This run uses the ASAP7 PDK with modified .lib files. The gates' delay, capacitance and power values were changed, so the results differ from those of the original ASAP7. The other PDK files (.lef, .gds, wire RC) are unchanged.

## config.mk

```make
export PLATFORM = asap7
export DESIGN_NAME = clk_en_ctrl_flat
export DESIGN_NICKNAME = d
export VERILOG_FILES = /design/src/rtl/clk_en_ctrl_if.sv /design/src/rtl/clk_en_ctrl.sv /design/src/flat_wrapper.sv
export SDC_FILE = /design/constraint.sdc
export NUM_CORES = 1
export LEC_CHECK = 0
export BC_NLDM_LIB_FILES = /design/modified/asap7sc7p5t_AO_RVT_FF_nldm_211120.lib /design/modified/asap7sc7p5t_INVBUF_RVT_FF_nldm_220122.lib /design/modified/asap7sc7p5t_OA_RVT_FF_nldm_211120.lib /design/modified/asap7sc7p5t_SIMPLE_RVT_FF_nldm_211120.lib /design/modified/asap7sc7p5t_SEQ_RVT_FF_nldm_220123.lib
export BUFFER_PORTS_ARGS = -buffer_cell BUFx2_ASAP7_75t_R
export CORE_ASPECT_RATIO = 0.6
export CORE_MARGIN = 2
export CORE_UTILIZATION = 45
export CORNER = BC
export CTS_CLUSTER_DIAMETER = 20
export DETAILED_ROUTE_END_ITERATION = 8
export HOLD_SLACK_MARGIN = 10.0
export PLACE_DENSITY = 0.72
export SYNTH_ARGS = -nofsm -noshare
export SYNTH_HDL_FRONTEND = slang
export SYNTH_SLANG_ARGS = --single-unit
```

## constraint.sdc

```tcl
# times in ps, capacitances in fF
create_clock -name clk_in -period 270 [get_ports clk_in]
set_input_delay 27 -clock clk_in [delete_from_list [all_inputs] [get_ports clk_in]]
set_output_delay 27 -clock clk_in [all_outputs]
set_load 2 [all_outputs]
```

## src/rtl/clk_en_ctrl_if.sv

```systemverilog
// Configuration handshake bundle for clk_en_ctrl.
// The master presents a new divide-ratio pair with cfg_valid and holds it
// until the controller shows cfg_ready. The slave pulses cfg_done for one
// cycle when the accepted pair becomes the active pair.
//   cfg_valid  master->slave  new ratio pair presented
//   cfg_div0   master->slave  requested en0 ratio
//   cfg_div1   master->slave  requested en1 ratio
//   cfg_ready  slave->master  controller can accept a config
//   cfg_done   slave->master  accepted config is now active (1-cycle pulse)
interface clk_en_ctrl_if #(
  parameter int CNT_W = 8
);
  logic             cfg_valid;
  logic [CNT_W-1:0] cfg_div0;
  logic [CNT_W-1:0] cfg_div1;
  logic             cfg_ready;
  logic             cfg_done;

  modport master (
    output cfg_valid, cfg_div0, cfg_div1,
    input  cfg_ready, cfg_done
  );

  modport slave (
    input  cfg_valid, cfg_div0, cfg_div1,
    output cfg_ready, cfg_done
  );
endinterface

```

## src/rtl/clk_en_ctrl.sv

```systemverilog
// clk_en_ctrl: clock-enable controller. Produces two single-cycle enable
// strobes (en0 pixel-rate, en1 fast-rate) on clk_in instead of derived
// clocks. Ratios are reprogrammed at runtime through the cfg interface and
// only take effect on an en0 boundary, so no runt periods occur.
// A stored ratio of 0 or 1 yields a strobe every cycle.
//
// Ports:
//   clk_in    system clock
//   reset_n   asynchronous active-low reset
//   run       1 = generate strobes, 0 = hold counters cleared
//   cfg       config handshake (clk_en_ctrl_if.slave)
//   en0/en1   registered enable strobes, period div0_cur/div1_cur
//   busy      high while in RUN or PEND
//   div0_cur  active en0 ratio (as written)
//   div1_cur  active en1 ratio (as written)
//   sq0/sq1   debug square waves, period 2*divX (only with SQUARE_OUT_EN)
//
// Build option: define SQUARE_OUT_EN to add the sq0/sq1 debug outputs.
module clk_en_ctrl #(
  parameter int CNT_W    = 8,
  parameter int DIV0_RST = 4,
  parameter int DIV1_RST = 2
) (
  input  logic             clk_in,
  input  logic             reset_n,
  input  logic             run,
  clk_en_ctrl_if.slave     cfg,
  output logic             en0,
  output logic             en1,
  output logic             busy,
  output logic [CNT_W-1:0] div0_cur,
  output logic [CNT_W-1:0] div1_cur
`ifdef SQUARE_OUT_EN
  ,
  output logic             sq0,
  output logic             sq1
`endif
);

  typedef enum logic [1:0] {IDLE, RUN, PEND} state_t;

  state_t           state_q, state_d;
  logic [CNT_W-1:0] c0_q, c0_d, c1_q, c1_d;
  logic [CNT_W-1:0] div0_cur_q, div0_cur_d, div1_cur_q, div1_cur_d;
  logic [CNT_W-1:0] sh0_q, sh0_d, sh1_q, sh1_d;
  logic             en0_q, en0_d, en1_q, en1_d;
  logic             done_q, done_d;
  logic             ready_q, ready_d;
  logic             busy_q, busy_d;
  logic             apply;

  logic             accept;
  logic [CNT_W-1:0] eff0, eff1;
  logic             term0, term1;

  assign accept = cfg.cfg_valid & ready_q;

  // Ratios 0 and 1 both count as 1; stored values are left untouched.
  assign eff0  = (div0_cur_q < CNT_W'(2)) ? CNT_W'(1) : div0_cur_q;
  assign eff1  = (div1_cur_q < CNT_W'(2)) ? CNT_W'(1) : div1_cur_q;
  assign term0 = (c0_q == eff0 - CNT_W'(1));
  assign term1 = (c1_q == eff1 - CNT_W'(1));

  always_comb begin
    state_d    = state_q;
    c0_d       = c0_q;
    c1_d       = c1_q;
    div0_cur_d = div0_cur_q;
    div1_cur_d = div1_cur_q;
    sh0_d      = sh0_q;
    sh1_d      = sh1_q;
    en0_d      = 1'b0;
    en1_d      = 1'b0;
    done_d     = 1'b0;
    apply      = 1'b0;

    case (state_q)
      IDLE: begin
        c0_d = '0;
        c1_d = '0;
        if (accept) begin
          div0_cur_d = cfg.cfg_div0;
          div1_cur_d = cfg.cfg_div1;
          done_d     = 1'b1;
        end
        if (run) state_d = RUN;
      end

      RUN: begin
        if (!run) begin
          state_d = IDLE;
          c0_d    = '0;
          c1_d    = '0;
          // Accept while stopping: shadow would apply at once, so load directly.
          if (accept) begin
            div0_cur_d = cfg.cfg_div0;
            div1_cur_d = cfg.cfg_div1;
            done_d     = 1'b1;
          end
        end else begin
          c0_d  = term0 ? '0 : c0_q + CNT_W'(1);
          c1_d  = term1 ? '0 : c1_q + CNT_W'(1);
          en0_d = term0;
          en1_d = term1;
          if (accept) begin
            sh0_d   = cfg.cfg_div0;
            sh1_d   = cfg.cfg_div1;
            state_d = PEND;
          end
        end
      end

      PEND: begin
        if (!run) begin
          state_d    = IDLE;
          c0_d       = '0;
          c1_d       = '0;
          div0_cur_d = sh0_q;
          div1_cur_d = sh1_q;
          done_d     = 1'b1;
          apply      = 1'b1;
        end else begin
          c0_d  = term0 ? '0 : c0_q + CNT_W'(1);
          c1_d  = term1 ? '0 : c1_q + CNT_W'(1);
          en0_d = term0;
          en1_d = term1;
          // Apply on the en0 boundary: both counters restart in phase.
          if (term0) begin
            c0_d       = '0;
            c1_d       = '0;
            div0_cur_d = sh0_q;
            div1_cur_d = sh1_q;
            done_d     = 1'b1;
            apply      = 1'b1;
            state_d    = RUN;
          end
        end
      end

      default: state_d = IDLE;
    endcase

    ready_d = (state_d != PEND);
    busy_d  = (state_d != IDLE);
  end

  always_ff @(posedge clk_in or negedge reset_n) begin
    if (!reset_n) begin
      state_q    <= IDLE;
      c0_q       <= '0;
      c1_q       <= '0;
      div0_cur_q <= CNT_W'(DIV0_RST);
      div1_cur_q <= CNT_W'(DIV1_RST);
      sh0_q      <= '0;
      sh1_q      <= '0;
      en0_q      <= 1'b0;
      en1_q      <= 1'b0;
      done_q     <= 1'b0;
      ready_q    <= 1'b1;
      busy_q     <= 1'b0;
    end else begin
      state_q    <= state_d;
      c0_q       <= c0_d;
      c1_q       <= c1_d;
      div0_cur_q <= div0_cur_d;
      div1_cur_q <= div1_cur_d;
      sh0_q      <= sh0_d;
      sh1_q      <= sh1_d;
      en0_q      <= en0_d;
      en1_q      <= en1_d;
      done_q     <= done_d;
      ready_q    <= ready_d;
      busy_q     <= busy_d;
    end
  end

  assign en0           = en0_q;
  assign en1           = en1_q;
  assign busy          = busy_q;
  assign div0_cur      = div0_cur_q;
  assign div1_cur      = div1_cur_q;
  assign cfg.cfg_ready = ready_q;
  assign cfg.cfg_done  = done_q;

`ifdef SQUARE_OUT_EN
  logic sq0_q, sq0_d, sq1_q, sq1_d;

  always_comb begin
    sq0_d = sq0_q ^ en0_q;
    sq1_d = sq1_q ^ en1_q;
    if (state_q == IDLE || apply) begin
      sq0_d = 1'b0;
      sq1_d = 1'b0;
    end
  end

  always_ff @(posedge clk_in or negedge reset_n) begin
    if (!reset_n) begin
      sq0_q <= 1'b0;
      sq1_q <= 1'b0;
    end else begin
      sq0_q <= sq0_d;
      sq1_q <= sq1_d;
    end
  end

  assign sq0 = sq0_q;
  assign sq1 = sq1_q;
`endif

endmodule

```

## src/flat_wrapper.sv

```systemverilog
// flat-port wrapper written by rule: the top's interface ports become plain ports
module clk_en_ctrl_flat 
#(
  parameter int CNT_W    = 8,
  parameter int DIV0_RST = 4,
  parameter int DIV1_RST = 2
)
  (clk_in, reset_n, run, en0, en1, busy, div0_cur, div1_cur, cfg_cfg_valid, cfg_cfg_div0, cfg_cfg_div1, cfg_cfg_ready, cfg_cfg_done);
  clk_en_ctrl_if #(.CNT_W(CNT_W)) cfg_i ();
  input  logic clk_in;
  input  logic reset_n;
  input  logic run;
  output logic en0;
  output logic en1;
  output logic busy;
  output logic [CNT_W-1:0] div0_cur;
  output logic [CNT_W-1:0] div1_cur;
  input wire logic [$bits(cfg_i.cfg_valid)-1:0] cfg_cfg_valid;
  input wire logic [$bits(cfg_i.cfg_div0)-1:0] cfg_cfg_div0;
  input wire logic [$bits(cfg_i.cfg_div1)-1:0] cfg_cfg_div1;
  output wire logic [$bits(cfg_i.cfg_ready)-1:0] cfg_cfg_ready;
  output wire logic [$bits(cfg_i.cfg_done)-1:0] cfg_cfg_done;
  assign cfg_i.cfg_valid = cfg_cfg_valid;
  assign cfg_i.cfg_div0 = cfg_cfg_div0;
  assign cfg_i.cfg_div1 = cfg_cfg_div1;
  assign cfg_cfg_ready = cfg_i.cfg_ready;
  assign cfg_cfg_done = cfg_i.cfg_done;
  clk_en_ctrl #(.CNT_W(CNT_W), .DIV0_RST(DIV0_RST), .DIV1_RST(DIV1_RST)) u_core (.clk_in(clk_in), .reset_n(reset_n), .run(run), .cfg(cfg_i), .en0(en0), .en1(en1), .busy(busy), .div0_cur(div0_cur), .div1_cur(div1_cur));
endmodule
```

## asap7_excerpts/config.mk

```make
# Some lines of asap7/config.mk
# The design's config.mk overrides what is set with ?=.
export DONT_USE_CELLS          = *x1p*_ASAP7* *xp*_ASAP7*
export DONT_USE_CELLS          += SDF* ICG*
export PLACE_DENSITY ?= 0.60
export MIN_ROUTING_LAYER       ?= M2
export MIN_CLK_ROUTING_LAYER   ?= M4
export MAX_ROUTING_LAYER       ?= M7
```

## asap7_excerpts/tech.lef

```lef
# Some lines of asap7/lef/asap7_tech_1x_201209.lef
LAYER M2
  TYPE ROUTING ;
  DIRECTION HORIZONTAL ;
  WIDTH 0.018 ;
  PITCH 0.045 0.036 ;
END M2
LAYER M3
  TYPE ROUTING ;
  DIRECTION VERTICAL ;
  PITCH 0.036 ;
  WIDTH 0.018 ;
END M3
LAYER M4
  TYPE ROUTING ;
  DIRECTION HORIZONTAL ;
  PITCH 0.048 ;
  WIDTH 0.024 ;
END M4
LAYER M5
  TYPE ROUTING ;
  DIRECTION VERTICAL ;
  PITCH 0.048 ;
  WIDTH 0.024 ;
END M5
LAYER M6
  TYPE ROUTING ;
  DIRECTION HORIZONTAL ;
  PITCH 0.064 ;
  WIDTH 0.032 ;
END M6
LAYER M7
  TYPE ROUTING ;
  DIRECTION VERTICAL ;
  PITCH 0.064 ;
  WIDTH 0.032 ;
  TYPE ROUTING ;
  DIRECTION VERTICAL ;
END M7
# Some lines of asap7/lef/asap7sc7p5t_28_R_1x_220121a.lef
SITE asap7sc7p5t
  CLASS CORE ;
  SIZE 0.054 BY 0.270 ;
END asap7sc7p5t
```

## asap7_excerpts/setRC.tcl

```tcl
# Some lines of asap7/setRC.tcl
# Resistance in kohm and capacitance in fF, per um of wire. Final timing uses extracted values instead.
set_layer_rc -layer M2 -resistance 4.62311E-02 -capacitance 1.84542E-01
set_layer_rc -layer M3 -resistance 3.63251E-02 -capacitance 1.53955E-01
set_layer_rc -layer M4 -resistance 2.03083E-02 -capacitance 1.89434E-01
set_layer_rc -layer M5 -resistance 1.93005E-02 -capacitance 1.71593E-01
set_layer_rc -layer M6 -resistance 1.18619E-02 -capacitance 1.76146E-01
set_layer_rc -layer M7 -resistance 1.25311E-02 -capacitance 1.47030E-01
set_wire_rc -signal -resistance 3.23151E-02 -capacitance 1.73323E-01
set_wire_rc -clock -resistance 5.13971E-02 -capacitance 1.44549E-01
```

## asap7_excerpts/modified/cells.lib

```liberty
/* modified .lib: these are not the original PDK's values */
/* Excerpt of the modified library that the flow read. It holds, for a selection of cell families,
   the type with the most total area after synthesis of the first run. It also covers part of the
   worst setup path after layout of the first run. Some of that path's arcs have their delay table,
   with only the index points near the path's slews and loads. Where several tables fit an arc's
   edges, the slowest sets its delay; tables that set no delay on this path are left out. The other
   tables are samples, cut to their first index points. Units and nominal conditions, the same in
   each file, are given once. Everything else is left out. */
/* /design/modified/asap7sc7p5t_AO_RVT_FF_nldm_211120.lib (modified) */
library (asap7sc7p5t_AO_RVT_FF_nldm_211120) {
  delay_model : table_lookup;
  capacitive_load_unit (1,ff);
  leakage_power_unit : "1pW";
  time_unit : "1ps";
  voltage_unit : "1V";
  nom_voltage : 0.77;
  lu_table_template (delay_template_7x7_x1) {
    variable_1 : input_net_transition;
    variable_2 : total_output_net_capacitance;
  }
  power_lut_template (power_template_7x7_x1) {
    variable_1 : input_transition_time;
    variable_2 : total_output_net_capacitance;
  }
  cell (AO21x1_ASAP7_75t_R) {
    area : 0.08748;
    leakage_power () {
      value : 87.7562;
    }
    pin (Y) {
      direction : output;
      function : "(A1 * A2) + (B)";
      internal_power () {
        related_pin : "B";
        when : "(!A1 * !A2)";
        rise_power (power_template_7x7_x1) {
          index_1 ("5, 10, 20");
          index_2 ("0.72, 1.44");
          values ( \
            "0.114598, 0.119989", \
            "0.109095, 0.113532", \
            "0.105874, 0.109895" \
          );
        }
      }
    }
    pin (A1) {
      direction : input;
      capacitance : 0.570407;
    }
    pin (A2) {
      direction : input;
      capacitance : 0.583439;
    }
    pin (B) {
      direction : input;
      capacitance : 0.583706;
    }
  }
  cell (AOI21x1_ASAP7_75t_R) {
    area : 0.11664;
    pin (Y) {
      direction : output;
      function : "(!A1 * !B) + (!A2 * !B)";
      timing () {
        related_pin : "B";
        timing_sense : negative_unate;
        timing_type : combinational;
        when : "(A1 * !A2)";
        cell_fall (delay_template_7x7_x1) {
          index_1 ("5, 10, 20");
          index_2 ("0.72, 1.44");
          values ( \
            "4.05827, 5.11255", \
            "5.06114, 6.3352", \
            "6.37806, 8.02893" \
          );
        }
      }
    }
    pin (A1) {
      direction : input;
      capacitance : 1.14061;
    }
    pin (A2) {
      direction : input;
      capacitance : 1.00259;
    }
    pin (B) {
      direction : input;
      capacitance : 1.14229;
    }
  }
}
/* /design/modified/asap7sc7p5t_INVBUF_RVT_FF_nldm_220122.lib (modified) */
library (asap7sc7p5t_INVBUF_RVT_FF_nldm_211120) {
  lu_table_template (delay_template_7x7_x1) {
    variable_1 : input_net_transition;
    variable_2 : total_output_net_capacitance;
  }
  cell (BUFx2_ASAP7_75t_R) {
    area : 0.0729;
    leakage_power () {
      value : 105.244;
    }
    pin (Y) {
      direction : output;
      function : "A";
    }
    pin (A) {
      direction : input;
      capacitance : 0.444322;
    }
  }
  cell (BUFx3_ASAP7_75t_R) {
    area : 0.08748;
    pin (Y) {
      direction : output;
      function : "A";
      timing () {
        related_pin : "A";
        timing_sense : positive_unate;
        timing_type : combinational;
        cell_rise (delay_template_7x7_x1) {
          index_1 ("10, 20");
          index_2 ("11.52, 23.04, 46.08");
          values ( \
            "22.2824, 32.2578, 52.0359", \
            "24.8887, 34.8675, 54.6606" \
          );
        }
      }
    }
    pin (A) {
      direction : input;
      capacitance : 0.534005;
    }
  }
  cell (INVx1_ASAP7_75t_R) {
    area : 0.04374;
    leakage_power () {
      value : 40.1179;
    }
    pin (Y) {
      direction : output;
      function : "!A";
      timing () {
        related_pin : "A";
        timing_sense : negative_unate;
        timing_type : combinational;
        cell_rise (delay_template_7x7_x1) {
          index_1 ("5, 10, 20");
          index_2 ("0.72, 1.44, 2.88");
          values ( \
            "4.27289, 5.8976, 9.07904", \
            "5.48885, 7.2811, 10.4482", \
            "7.20966, 9.59032, 13.3417" \
          );
        }
      }
    }
    pin (A) {
      direction : input;
      capacitance : 0.615344;
    }
  }
}
/* /design/modified/asap7sc7p5t_OA_RVT_FF_nldm_211120.lib (modified) */
library (asap7sc7p5t_OA_RVT_FF_nldm_211120) {
  lu_table_template (delay_template_7x7_x1) {
    variable_1 : input_net_transition;
    variable_2 : total_output_net_capacitance;
  }
  cell (OAI21x1_ASAP7_75t_R) {
    area : 0.11664;
    leakage_power () {
      value : 108.974;
    }
    pin (Y) {
      direction : output;
      function : "(!A1 * !A2) + (!B)";
      timing () {
        related_pin : "A1";
        timing_sense : negative_unate;
        timing_type : combinational;
        cell_rise (delay_template_7x7_x1) {
          index_1 ("5, 10, 20");
          index_2 ("0.72, 1.44, 2.88");
          values ( \
            "10.1401, 12.6883, 17.6185", \
            "12.1423, 14.6505, 19.5958", \
            "15.4837, 18.5861, 23.8835" \
          );
        }
      }
    }
    pin (A1) {
      direction : input;
      capacitance : 1.26399;
    }
    pin (A2) {
      direction : input;
      capacitance : 1.1005;
    }
    pin (B) {
      direction : input;
      capacitance : 1.40647;
    }
  }
}
/* /design/modified/asap7sc7p5t_SIMPLE_RVT_FF_nldm_211120.lib (modified) */
library (asap7sc7p5t_SIMPLE_RVT_FF_nldm_250407) {
  lu_table_template (delay_template_7x7) {
    variable_1 : input_net_transition;
    variable_2 : total_output_net_capacitance;
  }
  power_lut_template (power_template_7x7) {
    variable_1 : input_transition_time;
    variable_2 : total_output_net_capacitance;
  }
  cell (AND3x1_ASAP7_75t_R) {
    area : 0.08748;
    cell_leakage_power : 96.7234;
    leakage_power () {
      value : 96.7234;
    }
    pin (Y) {
      direction : output;
      function : "(A * B * C)";
    }
    pin (A) {
      direction : input;
      capacitance : 0.653322;
    }
    pin (B) {
      direction : input;
      capacitance : 0.612447;
    }
    pin (C) {
      direction : input;
      capacitance : 0.645417;
    }
  }
  cell (AND4x1_ASAP7_75t_R) {
    area : 0.10206;
    pin (Y) {
      direction : output;
      function : "(A * B * C * D)";
      timing () {
        related_pin : "D";
        timing_sense : positive_unate;
        timing_type : combinational;
        cell_rise (delay_template_7x7) {
          index_1 ("5, 10, 20");
          index_2 ("0.72, 1.44, 2.88");
          values ( \
            "17.8788, 20.2751, 24.294", \
            "18.3742, 20.7683, 24.7821", \
            "19.2375, 21.6312, 25.642" \
          );
        }
      }
    }
    pin (A) {
      direction : input;
      capacitance : 0.65759;
    }
    pin (B) {
      direction : input;
      capacitance : 0.613859;
    }
    pin (C) {
      direction : input;
      capacitance : 0.612111;
    }
    pin (D) {
      direction : input;
      capacitance : 0.630056;
    }
  }
  cell (MAJx2_ASAP7_75t_R) {
    area : 0.13122;
    cell_leakage_power : 193.279;
    leakage_power () {
      value : 193.279;
    }
    pin (Y) {
      direction : output;
      function : "(A * B) + (A * C) + (B * C)";
      timing () {
        related_pin : "A";
        timing_sense : positive_unate;
        timing_type : combinational;
        cell_rise (delay_template_7x7) {
          index_1 ("5, 10");
          index_2 ("1.44, 2.88, 5.76");
          values ( \
            "22.1045, 25.5243, 31.3747", \
            "24.0256, 27.4402, 33.2763" \
          );
        }
      }
    }
    pin (A) {
      direction : input;
      capacitance : 0.620484;
    }
    pin (B) {
      direction : input;
      capacitance : 1.17566;
    }
    pin (C) {
      direction : input;
      capacitance : 1.01244;
    }
  }
  cell (NAND2x1_ASAP7_75t_R) {
    area : 0.08748;
    cell_leakage_power : 112.455;
    leakage_power () {
      value : 112.455;
    }
    pin (Y) {
      direction : output;
      function : "(!A) + (!B)";
      timing () {
        related_pin : "A";
        timing_sense : negative_unate;
        timing_type : combinational;
        cell_rise (delay_template_7x7) {
          index_1 ("5, 10");
          index_2 ("0.72, 1.44");
          values ( \
            "7.91004, 9.95234", \
            "9.58186, 11.6364" \
          );
        }
      }
    }
    pin (A) {
      direction : input;
      capacitance : 1.02503;
    }
    pin (B) {
      direction : input;
      capacitance : 1.02652;
    }
  }
  cell (NOR2x1_ASAP7_75t_R) {
    area : 0.08748;
    cell_leakage_power : 55.9649;
    leakage_power () {
      value : 55.9649;
    }
    pin (Y) {
      direction : output;
      function : "(!A * !B)";
      timing () {
        related_pin : "A";
        timing_sense : negative_unate;
        timing_type : combinational;
        cell_rise (delay_template_7x7) {
          index_1 ("5, 10, 20");
          index_2 ("0.72, 1.44, 2.88");
          values ( \
            "7.96274, 10.1797, 14.5158", \
            "9.39302, 11.6807, 16.0385", \
            "11.2357, 13.9633, 18.8055" \
          );
        }
      }
      internal_power () {
        related_pin : "B";
        rise_power (power_template_7x7) {
          index_1 ("5, 10");
          index_2 ("0.72, 1.44, 2.88");
          values ( \
            "0.582777, 0.596245, 0.607077", \
            "0.567803, 0.578972, 0.593691" \
          );
        }
      }
    }
    pin (A) {
      direction : input;
      capacitance : 1.23107;
    }
    pin (B) {
      direction : input;
      capacitance : 1.24773;
    }
  }
  cell (OR3x1_ASAP7_75t_R) {
    area : 0.08748;
    cell_leakage_power : 123.771;
    leakage_power () {
      value : 123.771;
    }
    pin (Y) {
      direction : output;
      function : "(A) + (B) + (C)";
      timing () {
        related_pin : "A";
        timing_sense : positive_unate;
        timing_type : combinational;
        cell_rise (delay_template_7x7) {
          index_1 ("5, 10");
          index_2 ("0.72, 1.44");
          values ( \
            "7.48915, 9.04958", \
            "8.54415, 10.1066" \
          );
        }
      }
    }
    pin (A) {
      direction : input;
      capacitance : 0.68638;
    }
    pin (B) {
      direction : input;
      capacitance : 0.643846;
    }
    pin (C) {
      direction : input;
      capacitance : 0.678581;
    }
  }
  cell (TIEHIx1_ASAP7_75t_R) {
    area : 0.04374;
    cell_leakage_power : 1.29727;
    leakage_power () {
      value : 1.29727;
    }
    pin (H) {
      direction : output;
      function : "1";
    }
  }
  cell (XNOR2x2_ASAP7_75t_R) {
    area : 0.16038;
    cell_leakage_power : 214.567;
    leakage_power () {
      value : 214.567;
    }
    pin (Y) {
      direction : output;
      function : "(A * B) + (!A * !B)";
      timing () {
        related_pin : "B";
        timing_sense : non_unate;
        timing_type : combinational;
        cell_rise (delay_template_7x7) {
          index_1 ("10, 20");
          index_2 ("1.44, 2.88, 5.76");
          values ( \
            "28.4899, 31.4585, 36.7861", \
            "31.9408, 34.9076, 40.2393" \
          );
        }
      }
    }
    pin (A) {
      direction : input;
      capacitance : 0.984838;
    }
    pin (B) {
      direction : input;
      capacitance : 0.923049;
    }
  }
}
/* /design/modified/asap7sc7p5t_SEQ_RVT_FF_nldm_220123.lib (modified) */
library (asap7sc7p5t_SEQ_RVT_FF_nldm_220123) {
  lu_table_template (delay_template_7x7) {
    variable_1 : input_net_transition;
    variable_2 : total_output_net_capacitance;
  }
  power_lut_template (passive_power_template_7x1) {
    variable_1 : input_transition_time;
  }
  cell (DFFASRHQNx1_ASAP7_75t_R) {
    area : 0.37908;
    leakage_power () {
      value : 251.686;
    }
    pin (QN) {
      direction : output;
      function : "IQN";
      timing () {
        related_pin : "CLK";
        timing_sense : non_unate;
        timing_type : rising_edge;
        cell_rise (delay_template_7x7) {
          index_1 ("10, 20, 40, 80");
          index_2 ("2.88, 5.76, 11.52");
          values ( \
            "42.0934, 50.6083, 65.1283", \
            "44.4762, 52.9937, 67.5082", \
            "47.9331, 56.45, 70.9586", \
            "52.462, 60.9737, 75.4902" \
          );
        }
      }
    }
    pin (CLK) {
      direction : input;
      capacitance : 0.447805;
      internal_power () {
        when : "(!D * !RESETN * !SETN * !QN)";
        rise_power (passive_power_template_7x1) {
          index_1 ("5, 10");
          values ( \
            "0.29436, 0.290101" \
          );
        }
      }
    }
    pin (D) {
      direction : input;
      capacitance : 0.554852;
    }
    pin (RESETN) {
      direction : input;
      capacitance : 0.714589;
    }
    pin (SETN) {
      direction : input;
      capacitance : 1.03637;
    }
    ff (IQN,IQNN) {
      clear : "!SETN";
      clocked_on : "CLK";
      next_state : "!D";
      preset : "!RESETN";
    }
  }
}
```

Results with the modified .lib:
* The excerpt's cells in the synthesized netlist of the first run *
cells by type
  library cell      number  total area (um^2)
  DFFASRHQNx1       55      20.849
  AO21x1            50      4.374
  NOR2x1            34      2.974
  XNOR2x2           16      2.566
  AND3x1            29      2.537
  AOI21x1           19      2.216
  INVx1             36      1.575
  BUFx2             20      1.458
  NAND2x1           13      1.137
  OR3x1             12      1.050
  OAI21x1           8       0.933
  AND4x1            7       0.714
  BUFx3             5       0.437
  MAJx2             1       0.131
  TIEHIx1           1       0.044
  other types (24)  67      8.486
  total             373     51.482

* Worst setup path after layout of the first run, arc by arc *
Extracted parasitics: loads include the wires, and delays are computed at the effective capacitance, not at the whole load.

launch
  path type = register to register
  launch clock arrival = 41.8 ps

arcs
  library cell  timing arc  transitions  wire delay to the input (ps)  input slew (ps)  load (fF)  arc delay (ps)
  DFFASRHQNx1   CLK->QN     rise->rise   0.0                           21.5             9.64       62.3
  AND4x1        B->Y        rise->rise   1.1                           61.0             2.35       28.9
  AND4x1        D->Y        rise->rise   0.2                           17.6             1.02       20.0
  XNOR2x2       B->Y        rise->rise   0.1                           10.5             0.80       27.3
  AND4x1        C->Y        rise->rise   0.1                           9.1              3.81       26.5
  AO211x2       A1->Y       rise->rise   0.5                           24.3             4.00       23.4
  BUFx3         A->Y        rise->rise   0.8                           14.2             11.89      21.8
  AND3x1        A->Y        rise->rise   4.3                           30.8             1.22       19.5
  AOI21x1       B->Y        rise->fall   0.1                           10.9             0.87       5.4

end of the path
  data arrival time = 284.2 ps
  required time = 307.8 ps
  setup slack = 23.6 ps

Results with the modified .lib:
==> results.yml, run 1 <==
timing:
  hold_viol: 0
  fin_crit_sh_pct: 91.2
  maxSlewViolCount: 0
  relSlewSlack_pct: 74.3
  whs_ps: 15.3
  clock_skew_ps: 3.21
  grt_setup_unrepaired: "no"
  setup_tns_ps: 0
  max_freq_mhz: 4060
  worst_pin_slew_ps: 82.3
  setup_violations: 0
  layout_min_cycle_time_ps: 246
final_layout:
  fin_area_um2: 60.1
  area_growth_pct: 16.7
  n_antenna_cell: 0
  finish.utilization_pct: 54.1
  drive_gt1_share_pct: 30.2
  layout.nets: 510
place:
  place_congestion: 0.551
  place.port_buffers: 40
  post_dp_cell_area_um2: 56.8
  hpwlAfterDp_um: 770
job:
  cap_violations: 0
logic_synthesis:
  netlist.area_leader.share_pct: 40.5
  postSynthAreaPerCell_um2: 0.138
  netlist-cell-type-count: 39
  synth_area_leaders: "DFFASRHQNx1, AO21x1, NOR2x1"
  synth_comb_area_leader: "simple AND/OR/NAND/NOR gates"
  synth_seq_cells: 55
  synthXorXnorAreaFrac_pct: 6.57
  synth-compound-area-share_pct: 21.4
  netlist_area_um2: 51.5
  synth_cells: 373
  ys_seq_area_share_pct: 40.5
  yosysWarnings: 1
  yosysTopAreaCell: "DFFASRHQNx1"
  ys.flop_type: "DFFASRHQNx1"
  ys_async_sr_fraction_pct: 100
  synth-simple-area-share_pct: 22.9
  synth_adder_area_share_pct: 0.255
clocking:
  cts_tree: "done"
  clockBufferDepth: 2
  root_buffer: "BUFx4"
  cts.clk_slew.worst_paths_ps: 22
  cts_setup_buffers: 0
  insertion_delay_ps: 42
  numCtsBuffers: 5
  cts_sinks: 55
  htree_num_levels: 2
route:
  drt-initial-drc-count: 91
  drt_wl_total_um: 1030
  route.detailed.drc: 0
  wl_per_cell_um: 1.87
  via_per_inst: 6.77
  drtPass1Iterations: 3
  vias: 3722
  route.antenna.remaining_nets: 0
setup_path:
  critPathLaunchType: "flop"
  critPathMaxFanout: 15
  arrival_ps: 284
  critPathKind: "flop to flop"
  critPathMaxStageDelay_ps: 62
  r2r_cells: 8
  crit_path_end_kind: "flop"
  path_cells: "AND4x1, AND4x1, XNOR2x2, AND4x1, AO211x2, BUFx3, AND3x1, AOI21x1"
  critPathSlowestCell: "DFFASRHQNx1"
  reg2reg_slack_ps: 24
  worstPathRequired_ps: 308
  worst_path_most_repeated_cell: "AND4x1"
grt:
  grt_overflow: 0
  grt_max_degree: 32
  grt_first_pass_wirelength_um: 1680
  track_usage_pct: 5.75
  grt_pass1_vias: 3343
floorplanning:
  fp-row-count: 30
  die_area_um2: 219
  coreArea_um2: 111
  start_util_pct: 46.3
  die_x_um: 17.8
  ioPinCount: 41
  dieHeight_um: 12.3
min_path:
  hp-class: "primary input to flop"
  whs_path_depth: 4
power_and_ir_drop:
  leakagePower_nw: 38.8
  ir_drop_mv: 3.80
  p_per_area_nw_per_um2: 14100
status:
  outcome: "finished clean"
[metal layers]
| layer | part of all wire, % | global-route usage [%] | routed length (um) |
|---|---|---|---|
| M2 | 44 | 14.6 | 454 |
| M7 | 0 | 0 | 0 |
| M5 | 1.7 | 0.937 | 18 |
| M3 | 45 | 10.4 | 462 |
| M6 | 0 | 0 | 0 |
| M4 | 9.1 | 2.12 | 94 |
[critical path: cells and delay by family (launching register included)]
| kind | cells | cell delay [ps] |
|---|---|---|
| simple gates | 4 | 95 |
| flops | 1 | 62 |
| compound gates | 2 | 29 |
| xor+xnor | 1 | 27 |
| buf+inv | 1 | 22 |
[path summary, 6_finish.rpt]
check,start,end
max,u_core.div0_cur[1],u_core.div1_cur[7]
max in group asynchronous,reset_n,u_core.sh1_q[0]
min,cfg_cfg_div1[4],u_core.div1_cur[4]
max reg2reg,u_core.div0_cur[1],u_core.div1_cur[7]
min in group asynchronous,reset_n,u_core.en1
min reg2reg,u_core.div1_cur[0],u_core.div1_cur[0]
[state kept, by name (all words and copies together) (netlist names)]
name / count
u_core.div1_cur: 8
u_core.en0: 1
u_core.sh1_q: 8
u_core.c0_q: 8
u_core.sh0_q: 8
u_core.cfg.cfg_ready: 1
u_core.en1: 1
u_core.busy: 1
u_core.c1_q: 8
u_core.cfg.cfg_done: 1
u_core.state_q: 2
u_core.div0_cur: 8
[final cells by class]
class / count / area, um^2
multi-input cells: 251 / 26.3
flip-flops and latches: 55 / 20.8
fillers: 586 / 51.0
clock buffers: 5 / 0.510
well taps: 60 / 1.75
tie cells: 55 / 2.41
clock inverters: 2 / 0.204
inverters: 36 / 1.57
repair buffers: 86 / 6.47
[through the flow]
step | setup WS [ps] | std cells | power [mW]
detailed placement | 30.5 | 507 | 0.700
floorplan | 41.3 | 427 | 0.652
global placement | 32.2 | 507 | 0.695
CTS | 27.1 | 549 | 0.854
global route | 21.6 | 550 | 0.886
finish | 23.6 | 550 | 0.849
[synth_stat cells (2+ instances only)]
cell type    count
DFFASRHQNx1     55
AO21x1          50
INVx1           36
NOR2x1          34
AND3x1          29
BUFx2           20
AOI21x1         19
XNOR2x2         16
NAND2x1         13
OR3x1           12
AND2x2          10
OAI21x1          8
AND4x1           7
OR2x2            7
OA21x2           6
AO221x1          5
BUFx3            5
OA211x2          4
XOR2x2           4
AND4x2           3
NAND3x1          3
OR4x1            3
AND5x1           2
AO22x1           2
AO32x1           2
AOI211x1         2
BUFx4f           2
BUFx6f           2
OR5x1            2
[kinds of logic after synthesis]
family	Yosys count
buffers and inverters	66
AOI/OAI and AO/OA	102
adders and majority gates	1
and+or+nand+nor	127
other	1
xor gates and xnor gates	21
DFF	55
[what timing repair did]
action	4_1_cts	5_1_grt
endpoints found under the hold margin	42	1
gates resized for setup	0	0
hold buffers	35	1
endpoints found under the setup margin	0	0
[power breakdown]
group	internal [mW]	switching, mW	total, mW
clock	0.0512	0.0949	0.146
sequential	0.282	0.0738	0.356
combinational	0.180	0.167	0.347
[layout by cell type, fill, tap and decap left out, types with 5 or more instances in the layout]
cell type / instances
AND2x2: 10
AND3x1: 29
AND4x1: 7
AO21x1: 50
AO221x1: 5
AOI21x1: 19
BUFx2: 76
BUFx3: 9
BUFx4: 5
DFFASRHQNx1: 55
INVx1: 36
NAND2x1: 13
NOR2x1: 34
OA21x2: 6
OAI21x1: 8
OR2x2: 7
OR3x1: 12
TIEHIx1: 55
XNOR2x2: 16
No activity file was read; power rests on OpenSTA's default activity.
==> run 2: changes to the inputs <==
--- a/config.mk
+++ b/config.mk
@@ -14,7 +14,7 @@
 export CTS_CLUSTER_DIAMETER = 20
 export DETAILED_ROUTE_END_ITERATION = 8
 export HOLD_SLACK_MARGIN = 10.0
-export PLACE_DENSITY = 0.72
+export PLACE_DENSITY = 0.62
 export SYNTH_ARGS = -nofsm -noshare
 export SYNTH_HDL_FRONTEND = slang
 export SYNTH_SLANG_ARGS = --single-unit
Results with the modified .lib:
==> run 2 against run 1 <==
Compared with the run above: worst hold slack got worse by 2.8 ps; die area did not move; total power fell by 0.68%; setup slack improved by 5.7 ps; global-route usage fell by 0.27 points; combinational power fell by 1%; cell count fell by 0.73%; sequential power barely moved; register-to-register slack improved by 6 ps; first-iteration DRC count fell by 20%; critical endpoint unchanged.
==> results.yml, run 2 (same netlist as run 1, synthesis figures left out) <==
status:
  outcome: "finished clean"
timing:
  worst_pin_slew_ps: 158
  clock_skew_ps: 2.89
  relSlewSlack_pct: 50.5
  setup_tns_ps: 0
  max_freq_mhz: 4150
  grt_setup_unrepaired: "no"
  setup_violations: 0
  maxSlewViolCount: 0
  fin_crit_sh_pct: 89.1
  hold_viol: 0
  layout_min_cycle_time_ps: 241
setup_path:
  critPathTopFamily: "simple AND/OR/NAND/NOR gates"
  crit_path_end_kind: "flop"
  worst_path_most_repeated_cell: "AND4x1"
  critPathLaunchType: "flop"
  critPathMaxFanout: 15
  arrival_ps: 278
  path_cells: "AND4x1, AND4x1, XNOR2x2, AND4x1, AO211x2, BUFx3, AND3x1, AOI21x1"
  worstPathRequired_ps: 307
  critPathKind: "flop to flop"
  critPathSlowestCell: "DFFASRHQNx1"
  path_buf_inv: 1
  critPathMaxStageDelay_ps: 61
route:
  drt_wl_total_um: 987
  route.antenna.remaining_nets: 0
  drt-initial-drc-count: 73
  drtPass1Iterations: 4
  wl_per_cell_um: 1.81
  via_per_inst: 6.63
  vias: 3620
  route.detailed.drc: 0
clocking:
  root_buffer: "BUFx4"
  cts_tree: "done"
  htree_num_levels: 2
  clockBufferDepth: 2
  cts_sinks: 55
  cts_repair_resize_count: 0
  cts.clk_slew.worst_paths_ps: 21
  insertion_delay_ps: 42
  numCtsBuffers: 5
  cts_hold_buf: 31
  cts_setup_buffers: 0
floorplanning:
  start_util_pct: 46.3
  die_x_um: 17.8
  coreArea_um2: 111
  dieHeight_um: 12.3
  ioPinCount: 41
  die_area_um2: 219
  fp-row-count: 30
min_path:
  hp-class: "primary input to asynchronous set/reset pin"
place:
  dp_cells: 506
  place_congestion: 0.547
  post_dp_cell_area_um2: 56.7
  place.port_buffers: 40
  hpwlAfterDp_um: 751
power_and_ir_drop:
  ir_drop_mv: 3.46
  leakagePower_nw: 38.5
  p_per_area_nw_per_um2: 14100
grt:
  grt_pass1_vias: 3224
  grt_overflow: 0
  grt-busiest-layer: "M2"
  track_usage_pct: 5.48
  grt_first_pass_wirelength_um: 1620
  grtUsagem2_pct: 14.2
  grt.m3_usage_pct: 9.53
  grt_util_m4_pct: 2.08
  grt_max_degree: 46
final_layout:
  n_antenna_cell: 0
  finish.utilization_pct: 53.8
  final_common_cell: "BUFx2"
  layout_common_cells: "BUFx2, DFFASRHQNx1, TIEHIx1"
  instances_no_fill: 546
  layout.nets: 505
  area_growth_pct: 16.1
  fin_area_um2: 59.7
  drive_gt1_share_pct: 29.6
job:
  cap_violations: 0
==> run 2: per-layer routing <==
layer | wire, um | vias to the layer above
M1 | - | 1431
M2 | 465 | 1987
M3 | 422 | 177
M4 | 80 | 25
M5 | 19 | 0
M6 | 0 | 0
M7 | 0 | -
==> run 2: power breakdown <==
part | internal [mW] | leakage (nW) | switching, mW
Combinational | 0.178 | 29.7 | 0.165
Clock | 0.0512 | 0.661 | 0.0929
Sequential | 0.283 | 8.18 | 0.0734
==> run 2: worst reg2reg max path: cells and delay by family, from the launching register on <==
| kind | cells | stage delay, ps |
|---|---|---|
| AOI/OAI and AO/OA | 2 | 28 |
| xor gates and xnor gates | 1 | 27 |
| buffers and inverters | 1 | 23 |
| DFF | 1 | 61 |
| and+or+nand+nor | 4 | 97 |
==> run 2: final timing paths <==
path | from | end | slack [ps] | cells after the start
worst max-delay path | u_core.div0_cur[1] | u_core.div1_cur[7] | 29 | 8
max in group asynchronous | reset_n | u_core.div1_cur[1] | 186 | 2
min in group clk_in | run | u_core.busy | 13 | 3
worst min-delay path | reset_n | u_core.c1_q[1] | 12 | 2
worst max register to register | u_core.div0_cur[1] | u_core.div1_cur[7] | 29 | 8
worst min register to register | u_core.div1_cur[0] | u_core.div1_cur[0] | 42 | 1
==> run 2: final cells by class <==
type | instances | area [um^2]
Multi-Input combinational cell | 251 | 26.3
Clock inverter | 3 | 0.233
Tie cell | 55 | 2.41
Clock buffer | 5 | 0.510
Inverter | 36 | 1.57
Tap cell | 60 | 1.75
Fill cell | 620 | 51.4
Timing Repair Buffer | 81 | 6.09
Sequential cell | 55 | 20.8
==> run 2: through the flow <==
step / power (mW) / hold slack [ps] / setup slack (ps)
CTS: 0.850 / 11.1 / 30.6
floorplan: 0.652 / 4.30 / 41.3
global route: 0.881 / 11.8 / 23.3
global placement: 0.695 / 40.8 / 33.3
finish: 0.844 / 12.5 / 29.3
detailed placement: 0.698 / 41.4 / 33.9
